**src/rtl/video_pkg.sv**
```systemverilog
// Shared definitions for the video frame store/load Wishbone masters.
package video_pkg;

    typedef enum logic [2:0] {
        IDLE,
        WAIT_ROOM,
        READ,
        WAIT_ACK,
        IRQ
    } vid_state_t;

    localparam int unsigned IRQ_CYCLES = 3;
    localparam int unsigned DEF_WIDTH  = 640;
    localparam int unsigned DEF_HEIGHT = 480;

    // 8-bit pixels packed four to a 32-bit word
    function automatic int unsigned frame_words(input int unsigned width, input int unsigned height);
        return (width * height) / 4;
    endfunction

    localparam int unsigned FRAME_WORDS = frame_words(DEF_WIDTH, DEF_HEIGHT);

endpackage

```
**src/rtl/video_out_wb_read.sv**
```systemverilog
// Single-word Wishbone read initiator: registered STB/CYC/ADR, termination reported combinationally.
module video_out_wb_read (
    input  logic        clk,
    input  logic        nRST,
    input  logic        start,
    input  logic [31:0] addr,
    output logic        done,
    output logic        err,
    output logic [31:0] data,
    output logic        wb_stb,
    output logic        wb_cyc,
    output logic [31:0] wb_adr,
    input  logic [31:0] wb_dat,
    input  logic        wb_ack,
    input  logic        wb_err
);

    // Terminations outside an open cycle are ignored
    assign done = wb_cyc & (wb_ack | wb_err);
    assign err  = wb_cyc & wb_err;
    assign data = wb_dat;

    always_ff @(posedge clk or negedge nRST) begin
        if (!nRST) begin
            wb_stb <= 1'b0;
            wb_cyc <= 1'b0;
            wb_adr <= '0;
        end else if (done) begin
            wb_stb <= 1'b0;
            wb_cyc <= 1'b0;
        end else if (start && !wb_cyc) begin
            wb_stb <= 1'b1;
            wb_cyc <= 1'b1;
            wb_adr <= addr;
        end
    end

endmodule

```
**src/rtl/video_out_load.sv**
```systemverilog
// Reads one frame from RAM over Wishbone and pushes it, one 32-bit word per write, into the video output FIFO.
module video_out_load
    import video_pkg::*;
#(
    parameter int unsigned p_WIDTH  = 640,
    parameter int unsigned p_HEIGHT = 480,
    parameter int unsigned NB_PACK  = 16
) (
    input  logic        clk,
    input  logic        nRST,
    input  logic [31:0] wb_reg_ctr,
    input  logic [31:0] wb_reg_data,
    input  logic        fifo_room,
    output logic [31:0] fifo_data,
    output logic        fifo_we,
    output logic        interrupt,
    output logic        p_wb_STB_O,
    output logic        p_wb_CYC_O,
    output logic        p_wb_LOCK_O,
    output logic        p_wb_WE_O,
    output logic [3:0]  p_wb_SEL_O,
    output logic [31:0] p_wb_ADR_O,
    input  logic [31:0] p_wb_DAT_I,
    input  logic        p_wb_ACK_I,
    input  logic        p_wb_ERR_I
);

    localparam int unsigned FW   = frame_words(p_WIDTH, p_HEIGHT);
    localparam int unsigned WC_W = $clog2(FW + 1);
    localparam int unsigned BC_W = $clog2(NB_PACK + 1);

    vid_state_t        state;
    logic              old_ctr0;
    logic [31:0]       base;
    logic [WC_W-1:0]   word_cnt;
    logic [BC_W-1:0]   burst_cnt;
    logic [1:0]        irq_cnt;

    logic              new_addr;
    logic              rd_start;
    logic              rd_done;
    logic              rd_err;
    logic [31:0]       rd_addr;
    logic [31:0]       rd_data;
    logic              ctr_unused;

    assign new_addr   = wb_reg_ctr[0] & ~old_ctr0;
    assign ctr_unused = ^wb_reg_ctr[31:1];
    assign rd_start   = (state == READ);
    assign rd_addr    = base + (32'(word_cnt) << 2);

    assign p_wb_LOCK_O = 1'b0;
    assign p_wb_WE_O   = 1'b0;
    assign p_wb_SEL_O  = 4'hf;

    video_out_wb_read u_rd (
        .clk    (clk),
        .nRST   (nRST),
        .start  (rd_start),
        .addr   (rd_addr),
        .done   (rd_done),
        .err    (rd_err),
        .data   (rd_data),
        .wb_stb (p_wb_STB_O),
        .wb_cyc (p_wb_CYC_O),
        .wb_adr (p_wb_ADR_O),
        .wb_dat (p_wb_DAT_I),
        .wb_ack (p_wb_ACK_I),
        .wb_err (p_wb_ERR_I)
    );

    always_ff @(posedge clk or negedge nRST) begin
        if (!nRST) begin
            state     <= IDLE;
            old_ctr0  <= 1'b0;
            base      <= '0;
            word_cnt  <= '0;
            burst_cnt <= '0;
            irq_cnt   <= '0;
            interrupt <= 1'b0;
            fifo_we   <= 1'b0;
            fifo_data <= '0;
        end else begin
            old_ctr0 <= wb_reg_ctr[0];
            fifo_we  <= 1'b0;
            unique case (state)
                IDLE: begin
                    if (new_addr) begin
                        base     <= wb_reg_data;
                        word_cnt <= '0;
                        state    <= WAIT_ROOM;
                    end
                end
                WAIT_ROOM: begin
                    burst_cnt <= BC_W'(NB_PACK);
                    if (fifo_room)
                        state <= READ;
                end
                READ: state <= WAIT_ACK;
                WAIT_ACK: begin
                    // An errored read still consumes a FIFO slot so pixel alignment is preserved
                    if (rd_done) begin
                        fifo_we   <= 1'b1;
                        fifo_data <= rd_err ? '0 : rd_data;
                        word_cnt  <= word_cnt + 1'b1;
                        burst_cnt <= burst_cnt - 1'b1;
                        if (word_cnt == WC_W'(FW - 1)) begin
                            state     <= IRQ;
                            interrupt <= 1'b1;
                            irq_cnt   <= '0;
                        end else if (burst_cnt == BC_W'(1)) begin
                            state <= WAIT_ROOM;
                        end else begin
                            state <= READ;
                        end
                    end
                end
                IRQ: begin
                    if (irq_cnt == 2'(IRQ_CYCLES - 1)) begin
                        interrupt <= 1'b0;
                        state     <= IDLE;
                    end else begin
                        irq_cnt <= irq_cnt + 1'b1;
                    end
                end
                default: state <= IDLE;
            endcase
        end
    end

endmodule

```
**config.mk**
```make
export PLATFORM = asap7
export DESIGN_NAME = video_out_load
export DESIGN_NICKNAME = d
export VERILOG_FILES = /design/src/rtl/video_pkg.sv /design/src/rtl/video_out_wb_read.sv /design/src/rtl/video_out_load.sv
export SDC_FILE = /design/constraint.sdc
export NUM_CORES = 1
export LEC_CHECK = 0
export CAP_MARGIN = 20
export CORE_MARGIN = 3
export CORE_UTILIZATION = 40
export CORNER = TC
export DETAILED_ROUTE_END_ITERATION = 8
export DONT_BUFFER_PORTS = 1
export GPL_ROUTABILITY_DRIVEN = 0
export PLACE_DENSITY = 0.56
export SETUP_SLACK_MARGIN = 5.0
export SLEW_MARGIN = 20
export SYNTH_ARGS = -nofsm -noshare
export SYNTH_HDL_FRONTEND = slang
export SYNTH_SLANG_ARGS = --single-unit
```
**constraint.sdc**
```tcl
# times in ps, capacitances in fF
create_clock -name clk -period 1120 [get_ports clk]
set_input_delay 0 -clock clk [delete_from_list [all_inputs] [get_ports clk]]
set_output_delay 0 -clock clk [all_outputs]
set_load 10 [all_outputs]
```
== Word level (Yosys, flattened, before mapping) ==
Index checks and enable logic that the tools add are counted.

* Flip-flop bits (word level): 127
* Input bits: 101
* Output and inout bits: 74
* Word-level logic and storage cells: 74

* $add $sub $neg: 4
* Eq/ne operators: 13
* Muxes and demuxes: 25
* Bitwise logic cells: 6
* Reductions and logical operators: 15

{| class="wikitable"
|+ Operators by type and width
! cell !! number
|-
| 2-to-1 mux 17 bit || 2
|-
| case mux 17 bit (2 select lines) || 1
|-
| adder 32 x 19 -> 32 bit || 1
|-
| 2-to-1 mux 32 bit || 1
|-
| adder 17 x 1 -> 17 bit (second input constant) || 1
|-
| == test 17 bit (second input constant) || 1
|-
| 2-to-1 mux 3 bit || 5
|-
| case mux 3 bit (5 select lines) || 1
|-
| != test 2 bit (second input constant) || 6
|-
| AND reduction 4 bit || 3
|-
| case mux 5 bit (2 select lines) || 1
|-
| 2-to-1 mux 2 bit || 4
|-
| AND reduction 2 bit || 4
|-
| nonzero test 2 bit || 4
|-
| 2-to-1 mux 1 bit || 7
|-
| == test 3 x 2 -> 1 bit (second input constant) || 2
|-
| == test 5 x 1 -> 1 bit (second input constant) || 1
|-
| 2-to-1 mux 5 bit || 1
|-
| subtractor 5 x 1 -> 5 bit (second input constant) || 1
|-
| case mux 2 bit (2 select lines) || 1
|-
| bitwise AND 1 bit || 3
|-
| == test 3 x 1 -> 1 bit (second input constant) || 1
|-
| == test 3 bit (second input constant) || 1
|-
| zero test 3 bit || 1
|-
| other kinds (8) || 9
|}

== Depth between registers and ports, before layout ==
Gate-level depths: netlist (run 1).

* Word-level depth: 5
* Gate-level depth with buffers: 10
* Mapped depth without buffers: 9

== Modules after synthesis ==
A second synthesis (run 1) with hierarchy kept.

* Cells, all modules: 776
* Area total of the unflattened synthesis: 107.877 sq um

{| class="wikitable"
|+ By module, submodules not included
! module !! instances !! cells an instance !! area each (sq um) !! sequential area each (sq um)
|-
| video_out_load || 1 || 596 || 82.887 || 35.634
|-
| video_out_wb_read || 1 || 180 || 24.990 || 12.510
|}

== Worst setup path before layout (run 1) ==
OpenSTA, ideal clock, no wires.

* Kind: register -> register
* From: register word_cnt[0]
* To: register u_rd.wb_adr[26]
* Setup time: 8.5 ps
* Arrival: 378.2 ps
* Required time: 1111.5 ps
* Path slack: 733.3 ps
* Cell stages (with the launch flop): 11
* Buffers on the path: 1
* Clock period less this slack: 386.7 ps
* Cells stage by stage: DFFASRHQNx1 BUFx3 NOR2x1 FAx1 MAJx2 OA211x2 OR5x1 AND3x1 OA31x2 OR4x1 OA211x2

* Longest elaborated chain between the ends: 1

{| class="wikitable"
|+ RTL lines
! item !! line !! text
|-
| start, declared || video_out_load.sv:35 || <nowiki>logic [WC_W-1:0] word_cnt;</nowiki>
|-
| start signal, assigned || video_out_load.sv:105 || <nowiki>word_cnt <= word_cnt + 1'b1;</nowiki>
|-
| adder 32 x 19 -> 32 bit || video_out_load.sv:50 || <nowiki>assign rd_addr = base + (32'(word_cnt) << 2);</nowiki>
|-
| end signal, assigned || video_out_wb_read.sv:34 || <nowiki>wb_adr <= addr;</nowiki>
|-
| end, declared || video_out_wb_read.sv:12 || <nowiki>output logic [31:0] wb_adr,</nowiki>
|}

Every way passes these cells.
A chain may end at the register's enable or synchronous reset.

==> flow_summary.yaml, run 1 <==
route:
  num_vias: 8621
  ant_nets: 0
  wirelength_um: 2820
  drtIter0Drc: 226
  vias_per_cell: 6.28
  dr.pass1.iters: 4
  post_drt_wl_per_cell_um: 2.06
  drc_errors: 0
synthesis:
  avgSynthCellArea_um2: 0.139
  synth_cell_types: 39
  synth_top_flop_cell: "DFFASRHQNx1"
  ys_ff_latch: 127
  netlist_area_um2: 107
  netlist.area_leader.share: 0.448
  ys_warn_count: 1
  ys_seq_area_frac: 0.448
  yosysTopAreaCell: "DFFASRHQNx1"
  yosysMostFrequentCell: "DFFASRHQNx1"
  synthArstFlopShare: 1.00
  yosys-top-cells-count: "DFFASRHQNx1 (127), INVx1 (97), AO21x1 (82)"
  synth_cells: 771
  yosys-top-cells-area: "DFFASRHQNx1 (45%), AO21x1 (6.7%), OA21x2 (4.5%)"
grt:
  grt-ovfl-total: 0
  grt_pass1_vias: 7437
  grt_use_total: 0.0615
  grt_pass1_wl_um: 3970
  grt_max_degree: 128
clocking:
  cts_root_buf: "BUFx4"
  clk_pin_slew_ps: 17
  worstSkewPairLatency_ps: 88
  cts_tree: "done"
  clock_path_buffers: 2
  clkSinkCount: 127
  cts_buffers: 17
  cts_max_level: 4
sta:
  worst_clock_skew_ps: 7.73
  hold_violations: 0
  setup_violations: 0
  worst_slew_pin_slew_ps: 250
  maxSlewViolCount: 0
  clock.fmax_mhz: 2220
  tns_ps: 0
  rsz0062_at_grt: "no"
  fin_ws_ps: 669
  post-route-period-util: 0.403
  slew_headroom: 0.220
  fin_crit_ps: 451
power:
  finalPower_w: 0.000978
  power_density_nw_per_um2: 6660
  peakVddDrop_uv: 2730
  p_leak_nw: 107
job:
  max-cap-violations: 0
finish:
  design_area_um2: 147
  drive_above_1_share: 0.468
  multiInputGateArea_um2: 51.0
  stdcell_count: 1373
  antennaDiodeCount: 0
  regArea_um2: 48.1
  fillCellCount: 1305
  synthToLayoutAreaGrowth_pct: 36.6
  nets: 1344
min_path:
  hold_depth: 6
  hold_class: "in -> reg"
critical_path:
  critPathArrivalTime_ps: 516
  crit_required_ps: 1185
  endpoint_kind: "register"
  start_kind: "register"
  worstRegToRegCells: 6
  path_class: "reg -> reg"
  cp_max_fo: 32
place:
  dp_slack_ps: 696
  placed_area_um2: 113
  dp_hpwl_um: 1780
  post-place-cells: 972
  port_buffers: 0
die:
  core_um2: 261
  num_rows: 59
  die_y_um: 22.4
  dieArea_um2: 501
  die_x_um: 22.4
  initial_core_util: 0.412
  ioPinCount: 175
status:
  status: "complete, no violations"
## per-layer routing
metal  up-vias  global-route usage  routed length, µm  part of all wire
M6           0                   0                  0                 0
M3         535               0.118               1370              0.49
M4          91              0.0455                399              0.14
M5           2              0.0193                121             0.043
M7           -                   0                  0                 0
M1        3346                   -                  -                 -
M2        4647               0.120                931              0.33
## report_power, final
group	leakage, nW	total [W]	switching (W)	internal [W]
clock network	7.25	0.000142	0.0000703	0.0000717
registers	21.9	0.000278	0.0000628	0.000215
logic	78.0	0.000558	0.000307	0.000251
## cells in the final DEF (no fill, tap or decap), types with 5 or more instances in the layout
master / instances
XOR2x2: 19
AND4x1: 5
CKINVDCx5p33: 5
OA211x2: 13
OR5x1: 9
OR4x1: 10
AND2x2: 26
OA21x2: 47
AO21x1: 82
INVx1: 97
OAI21x1: 8
BUFx3: 5
DFFASRHQNx1: 127
NAND2x1: 51
OR3x1: 31
XNOR2x2: 25
OR2x2: 28
MAJx2: 12
NOR2x1: 43
TIEHIx1: 131
AND3x1: 51
BUFx10: 16
BUFx2: 366
## logic make-up after synthesis
logic type      Yosys count  synth area share
fa+ha+maj                13            0.0166
buf+inv                 150            0.0771
compound gates          173             0.169
simple gates            260             0.220
xor+xnor                 46            0.0689
flops                   127             0.448
other cells               2          0.000814
## metrics by stage
stage | hold WS, ps | util
after global routing | 1.11 | 0.563
after CTS | -51.9 | 0.516
after detailed placement | -15.0 | 0.434
final | 6.25 | 0.563
after global placement | -14.3 | 0.434
after floorplan | -21.2 | -
## sequential cells by signal, summed over array words and instances, names as in the netlist
register     flops
irq_cnt          2
u_rd.wb_adr     32
u_rd.wb_stb      1
old_ctr0         1
interrupt        1
word_cnt        17
fifo_data       32
burst_cnt        5
state            3
fifo_we          1
base            32
## final cells by class
cell class / instances / area share
well taps: 118 / 0.0234
tie cells: 133 / 0.0396
repair buffers: 374 / 0.190
inverters: 97 / 0.0289
clock inverters: 15 / 0.0203
clock buffers: 17 / 0.0229
flip-flops and latches: 127 / 0.328
multi-input cells: 492 / 0.347
## worst max-delay path, stage by stage, from the launching register on
cell and delay [ps]:
DFFASRHQNx1 67, INVx1 87, NAND2x1 165, AND3x1 48, BUFx2 21, AO21x1 16, BUFx2 21
## path summary, 6_finish.rpt
kind                                 from               to  slack (ps)
setup / recovery              u_rd.wb_stb    fifo_data[20]         669
hold / removal             wb_reg_data[9]          base[9]           6
setup reg to reg              u_rd.wb_stb    fifo_data[20]         669
hold reg to reg                 interrupt        interrupt          56
max in group asynchronous            nRST          base[9]         973
min in group asynchronous            nRST  u_rd.wb_adr[19]          18
## timing repair
item,4_1_cts,5_1_grt
hold endpoints to repair,196,93
hold buffers,205,163
setup buffers,0,0
Note: power is estimated with default switching activity, not from simulation.
==> run 2: changes to the inputs <==
Settings changed: ABC_AREA set to 1.
Clock period 1120 ps to 442 ps, I/O delays scaled along.
==> flow_summary.yaml, run 2 <==
route:
  drc_errors: 0
  drtIter0Drc: 263
  wirelength_um: 3150
  vias_per_cell: 6.09
  num_vias: 9735
  dr.pass1.iters: 4
  post_drt_wl_per_cell_um: 1.97
  ant_nets: 0
finish:
  final_cell_mix: "BUFx2 (376), INVx1 (194), TIEHIx1 (131)"
  synthToLayoutAreaGrowth_pct: 31.9
  top_regs: "base x32, fifo_data x32, u_rd.wb_adr x32"
  final_common_cell: "BUFx2"
  drive_above_1_share: 0.358
  finish.utilization: 0.538
  antennaDiodeCount: 0
  nets: 1560
synthesis:
  yosysMostFrequentCell: "INVx1"
  yosys-top-cells-area: "DFFASRHQNx1 (39%), OAI21x1 (8.3%), NOR2x1 (7.4%)"
  yosysTopAreaCell: "DFFASRHQNx1"
  synth_cell_types: 35
  synthArstFlopShare: 1.00
  ys_warn_count: 1
  netlist.area_leader.share: 0.391
  ys_seq_area_frac: 0.391
  ys_ff_latch: 127
  avgSynthCellArea_um2: 0.126
  synth_cells: 977
  netlist_area_um2: 123
  yosys-top-cells-count: "INVx1 (195), DFFASRHQNx1 (127), NOR2x1 (104)"
  synth_top_flop_cell: "DFFASRHQNx1"
sta:
  maxSlewViolCount: 0
  post-route-period-util: 0.898
  fin_ws_ps: 45.3
  holdWs_ps: 2.75
  fin_crit_ps: 397
  setup_violations: 0
  slew_headroom: 0.446
  clock.fmax_mhz: 2520
  worst_clock_skew_ps: 6.57
  worst_slew_pin_slew_ps: 177
  rsz0062_at_grt: "no"
  tns_ps: 0
  hold_violations: 0
clocking:
  worstSkewPairLatency_ps: 88
  cts_max_level: 4
  clock_path_buffers: 2
  cts_tree: "done"
  clk_pin_slew_ps: 16
  cts_buffers: 17
  cts_root_buf: "BUFx4"
  clkSinkCount: 127
critical_path:
  path_delay_family: "buffers and inverters"
  cp_max_fo: 56
  endpoint_kind: "register"
  cp_slowest_cell: "DFFASRHQNx1"
  start_kind: "register"
  cp_cell_sequence: "INVx1 -> OR4x1 -> BUFx3 -> INVx2 -> BUFx6f -> NOR2x1 -> AO21x1 -> BUFx2 -> BUFx2 -> BUFx2"
  cp_slowest_stage_delay_ps: 82
  path_class: "reg -> reg"
  path_buf_inv: 7
  path_common_cell: "BUFx2"
  critPathArrivalTime_ps: 475
  crit_required_ps: 520
grt:
  grt_max_degree: 128
  grt_pass1_vias: 8703
  grt_pass1_wl_um: 4650
  grt_use_total: 0.0659
  grt-ovfl-total: 0
power:
  p_leak_nw: 156
  peakVddDrop_uv: 2370
  power_density_nw_per_um2: 3910
place:
  dp_hpwl_um: 2210
  dp_slack_ps: 77.9
  port_buffers: 0
die:
  die_x_um: 23.6
  die_y_um: 23.6
  ioPinCount: 175
  num_rows: 64
  dieArea_um2: 555
  core_um2: 302
  initial_core_util: 0.408
job:
  max-cap-violations: 0
status:
  status: "complete, no violations"
min_path:
  hold_class: "in -> async"
-- run 2: changes by cell type in the layout (fill, tap and decap cells not counted), sizes merged, moves of 13 or more --
cell	previous run	this run
AND3	51	30
AOI21	4	46
BUF	391	405
INV	106	211
NAND2	51	79
NOR2	43	106
OA21	47	11
OA211	13	0
OAI21	8	88
OR2	28	2
XOR2	19	33
-- run 2: where the power goes --
group          total [W]  switching [W]  internal, W
Sequential      0.000238   0.0000000557     0.000238
Clock           0.000343       0.000165     0.000178
Combinational  0.0000546      0.0000282    0.0000263
Total           0.000635       0.000193     0.000442
-- run 2: final cells by class --
| type | instances | area (µm²) |
|---|---|---|
| tie cells | 133 | 5.82 |
| clock inverters | 14 | 1.57 |
| flip-flops and latches | 127 | 48.1 |
| inverters | 198 | 8.73 |
| clock buffers | 18 | 3.44 |
| fillers | 1618 | 140 |
| multi-input cells | 594 | 62.2 |
| well taps | 128 | 3.73 |
| repair buffers | 387 | 29.0 |
-- run 2: worst min-delay path, cell delays in order --
cell and delay, ps:
BUFx2 13, BUFx2 16, BUFx2 16, BUFx2 16, BUFx8 20, BUFx8 39
-- run 2: kinds of logic (layout without fill, tap and decap cells) --
logic type,after synthesis,after routing,synth area share
AO/OA/AOI/OAI,231,231,0.202
adder cells (fa/ha/maj),1,1,0.00166
buffers and inverters,254,617,0.104
AND/OR/NAND/NOR,311,311,0.234
XOR/XNOR,51,51,0.0664
flip-flops,127,127,0.391
other,2,133,0.000710
-- run 2: per-stage QoR --
step / cells / power (W) / area (µm²)
after floorplan: 1108 / 0.000258 / 129
after global placement: 1189 / 0.000257 / 129
after detailed placement: 1189 / 0.000257 / 129
after CTS: 1466 / 0.000626 / 153
after global routing: 1599 / 0.000656 / 163
final: 1599 / 0.000635 / 163
-- run 2: final timing paths --
kind,from,endpoint,slack (ps),cells after the start
min,nRST,u_rd.wb_adr[27],3,6
min in group clk,p_wb_DAT_I[12],fifo_data[12],6,8
max reg2reg,state[0],base[13],45,10
min reg2reg,u_rd.wb_adr[2],u_rd.wb_adr[2],57,1
max in group asynchronous,nRST,u_rd.wb_adr[9],300,7
max,state[0],base[13],45,10
-- run 2: routing by layer --
metal,track usage,vias to the layer above,part of all wire,wire length (µm)
M7,0,-,0,0
M6,0,0,0,0
M5,0.0170,0,0.034,108
M4,0.0439,85,0.12,393
M3,0.134,441,0.49,1550
M2,0.128,5348,0.35,1100
M1,-,3861,-,-
-- run 2: timing repair --
item | 4_1_cts | 5_1_grt
setup endpoints to repair | 0 | 0
setup buffers | 0 | 0
hold buffers | 245 | 132
endpoints found under the hold margin | 206 | 104
==> run 3: changes to the inputs <==
Settings changed: RECOVER_POWER set to 25.
==> flow_summary.yaml, run 3 (synthesized netlist as in run 2, its figures left out) <==
sta:
  clock.fmax_mhz: 2510
  rsz0062_at_grt: "no"
  worst_slew_pin_slew_ps: 319
  maxSlewViolCount: 0
  hold_violations: 0
  slew_headroom: 0.00343
  tns_ps: 0
  setup_violations: 0
  worst_clock_skew_ps: 6.44
  fin_crit_ps: 399
  post-route-period-util: 0.902
clocking:
  cts_hold_repair.buffers: 245
  cts_tree: "done"
  cts_root_buf: "BUFx4"
  clk_pin_slew_ps: 17
  cts_max_level: 4
  clkSinkCount: 127
  clock_path_buffers: 2
  worstSkewPairLatency_ps: 88
  cts_setup_buffers: 0
  cts_buffers: 17
critical_path:
  cp_slowest_stage_delay_ps: 82
  path_class: "reg -> reg"
  start_kind: "register"
  endpoint_kind: "register"
  cp_cell_sequence: "INVx1 -> OR4x1 -> BUFx3 -> INVx2 -> BUFx6f -> NOR2x1 -> AO21x1 -> BUFx2 -> BUFx2 -> BUFx2"
  path_delay_family: "buffers and inverters"
  cp_max_fo: 56
  path_buf_inv: 7
  crit_required_ps: 521
  cp_slowest_cell: "DFFASRHQNx1"
  critPathArrivalTime_ps: 478
  path_common_cell: "BUFx2"
route:
  ant_nets: 0
  drtIter0Drc: 295
  post_drt_wl_per_cell_um: 1.97
  vias_per_cell: 6.11
  dr.pass1.iters: 4
  route.m3.wl_um: 1550
  wirelength_um: 3150
  dr_wl_m4_um: 385
  drc_errors: 0
  wl_m2_um: 1110
  num_vias: 9768
grt:
  grt_pass1_vias: 8703
  grt_busiest_layer: "M3"
  grt_use_total: 0.0659
  use_m4: 0.0439
  grt_max_degree: 128
  use_m2: 0.128
  grt_pass1_wl_um: 4650
  grt-ovfl-total: 0
  grt_use_m3: 0.134
finish:
  final_common_cell: "BUFx2"
  fillCellCount: 1622
  nets: 1560
  final_cell_mix: "BUFx2 (378), INVx1 (194), TIEHIx1 (131)"
  drive_above_1_share: 0.358
  stdcell_count: 1599
  top_regs: "base x32, fifo_data x32, u_rd.wb_adr x32"
  synthToLayoutAreaGrowth_pct: 31.5
  antennaDiodeCount: 0
status:
  status: "complete, no violations"
place:
  dp_hpwl_um: 2210
  port_buffers: 0
  post-place-cells: 1189
die:
  initial_core_util: 0.408
  dieArea_um2: 555
  ioPinCount: 175
  num_rows: 64
  die_x_um: 23.6
  die_y_um: 23.6
  core_um2: 302
power:
  p_leak_nw: 155
  peakVddDrop_uv: 2370
  power_density_nw_per_um2: 3910
job:
  max-cap-violations: 0
min_path:
  hold_class: "in -> reg"
run 3: changes by cell type in the layout (fill, tap and decap cells not counted):
| cell | previous run | this run |
|---|---|---|
| BUFx8 | 2 | 0 |
| BUFx4 | 1 | 2 |
| BUFx24 | 1 | 0 |
| BUFx2 | 376 | 378 |
run 3: worst paths after layout:
check                      depth (start not counted)            from  slack [ps]              end
max                                               10        state[0]          43         base[16]
min                                                8  p_wb_DAT_I[25]           6    fifo_data[25]
max reg2reg                                       10        state[0]          43         base[16]
min reg2reg                                        1  u_rd.wb_adr[2]          57   u_rd.wb_adr[2]
max in group asynchronous                          7            nRST         119  u_rd.wb_adr[16]
min in group asynchronous                          6            nRST          52  u_rd.wb_adr[19]
run 3: power breakdown:
group | switching [W] | internal (W)
sequential | 0.0000000556 | 0.000238
combinational | 0.0000281 | 0.0000248
clock | 0.000165 | 0.000178
total | 0.000193 | 0.000441
run 3: area by class of cell:
type	instances	area (µm²)	share of cell area
Clock inverter	14	1.57	0.00972
Tie cell	133	5.82	0.0359
Inverter	198	8.73	0.0539
Multi-Input combinational cell	594	62.2	0.384
Clock buffer	18	3.44	0.0212
Timing Repair Buffer	387	28.4	0.175
Sequential cell	127	48.1	0.297
Tap cell	128	3.73	0.0230
run 3: metrics by stage:
stage | hold slack, ps | cell area (µm²) | worst slack [ps] | power (W) | utilization
after floorplan | -21.2 | 129 | 114 | 0.000258 | -
after global placement | -14.9 | 129 | 78.3 | 0.000257 | 0.428
after detailed placement | -15.3 | 129 | 77.9 | 0.000257 | 0.428
after CTS | -53.7 | 153 | 60.9 | 0.000626 | 0.504
after global routing | 1.64 | 162 | 26.9 | 0.000654 | 0.536
final | 6.23 | 162 | 43.1 | 0.000634 | 0.536
run 3: worst min-delay path: cells and delay by family:
| family | cells | cell delay, ps |
|---|---|---|
| buffers and inverters | 6 | 88 |
| AND/OR/NAND/NOR | 1 | 14 |
| AO/OA/AOI/OAI | 1 | 6 |
run 3: metal layers:
metal | vias to the layer above | share of wire
M7 | - | 0
M6 | 0 | 0
M5 | 0 | 0.035
M4 | 85 | 0.12
M3 | 447 | 0.49
M2 | 5375 | 0.35
M1 | 3861 | -
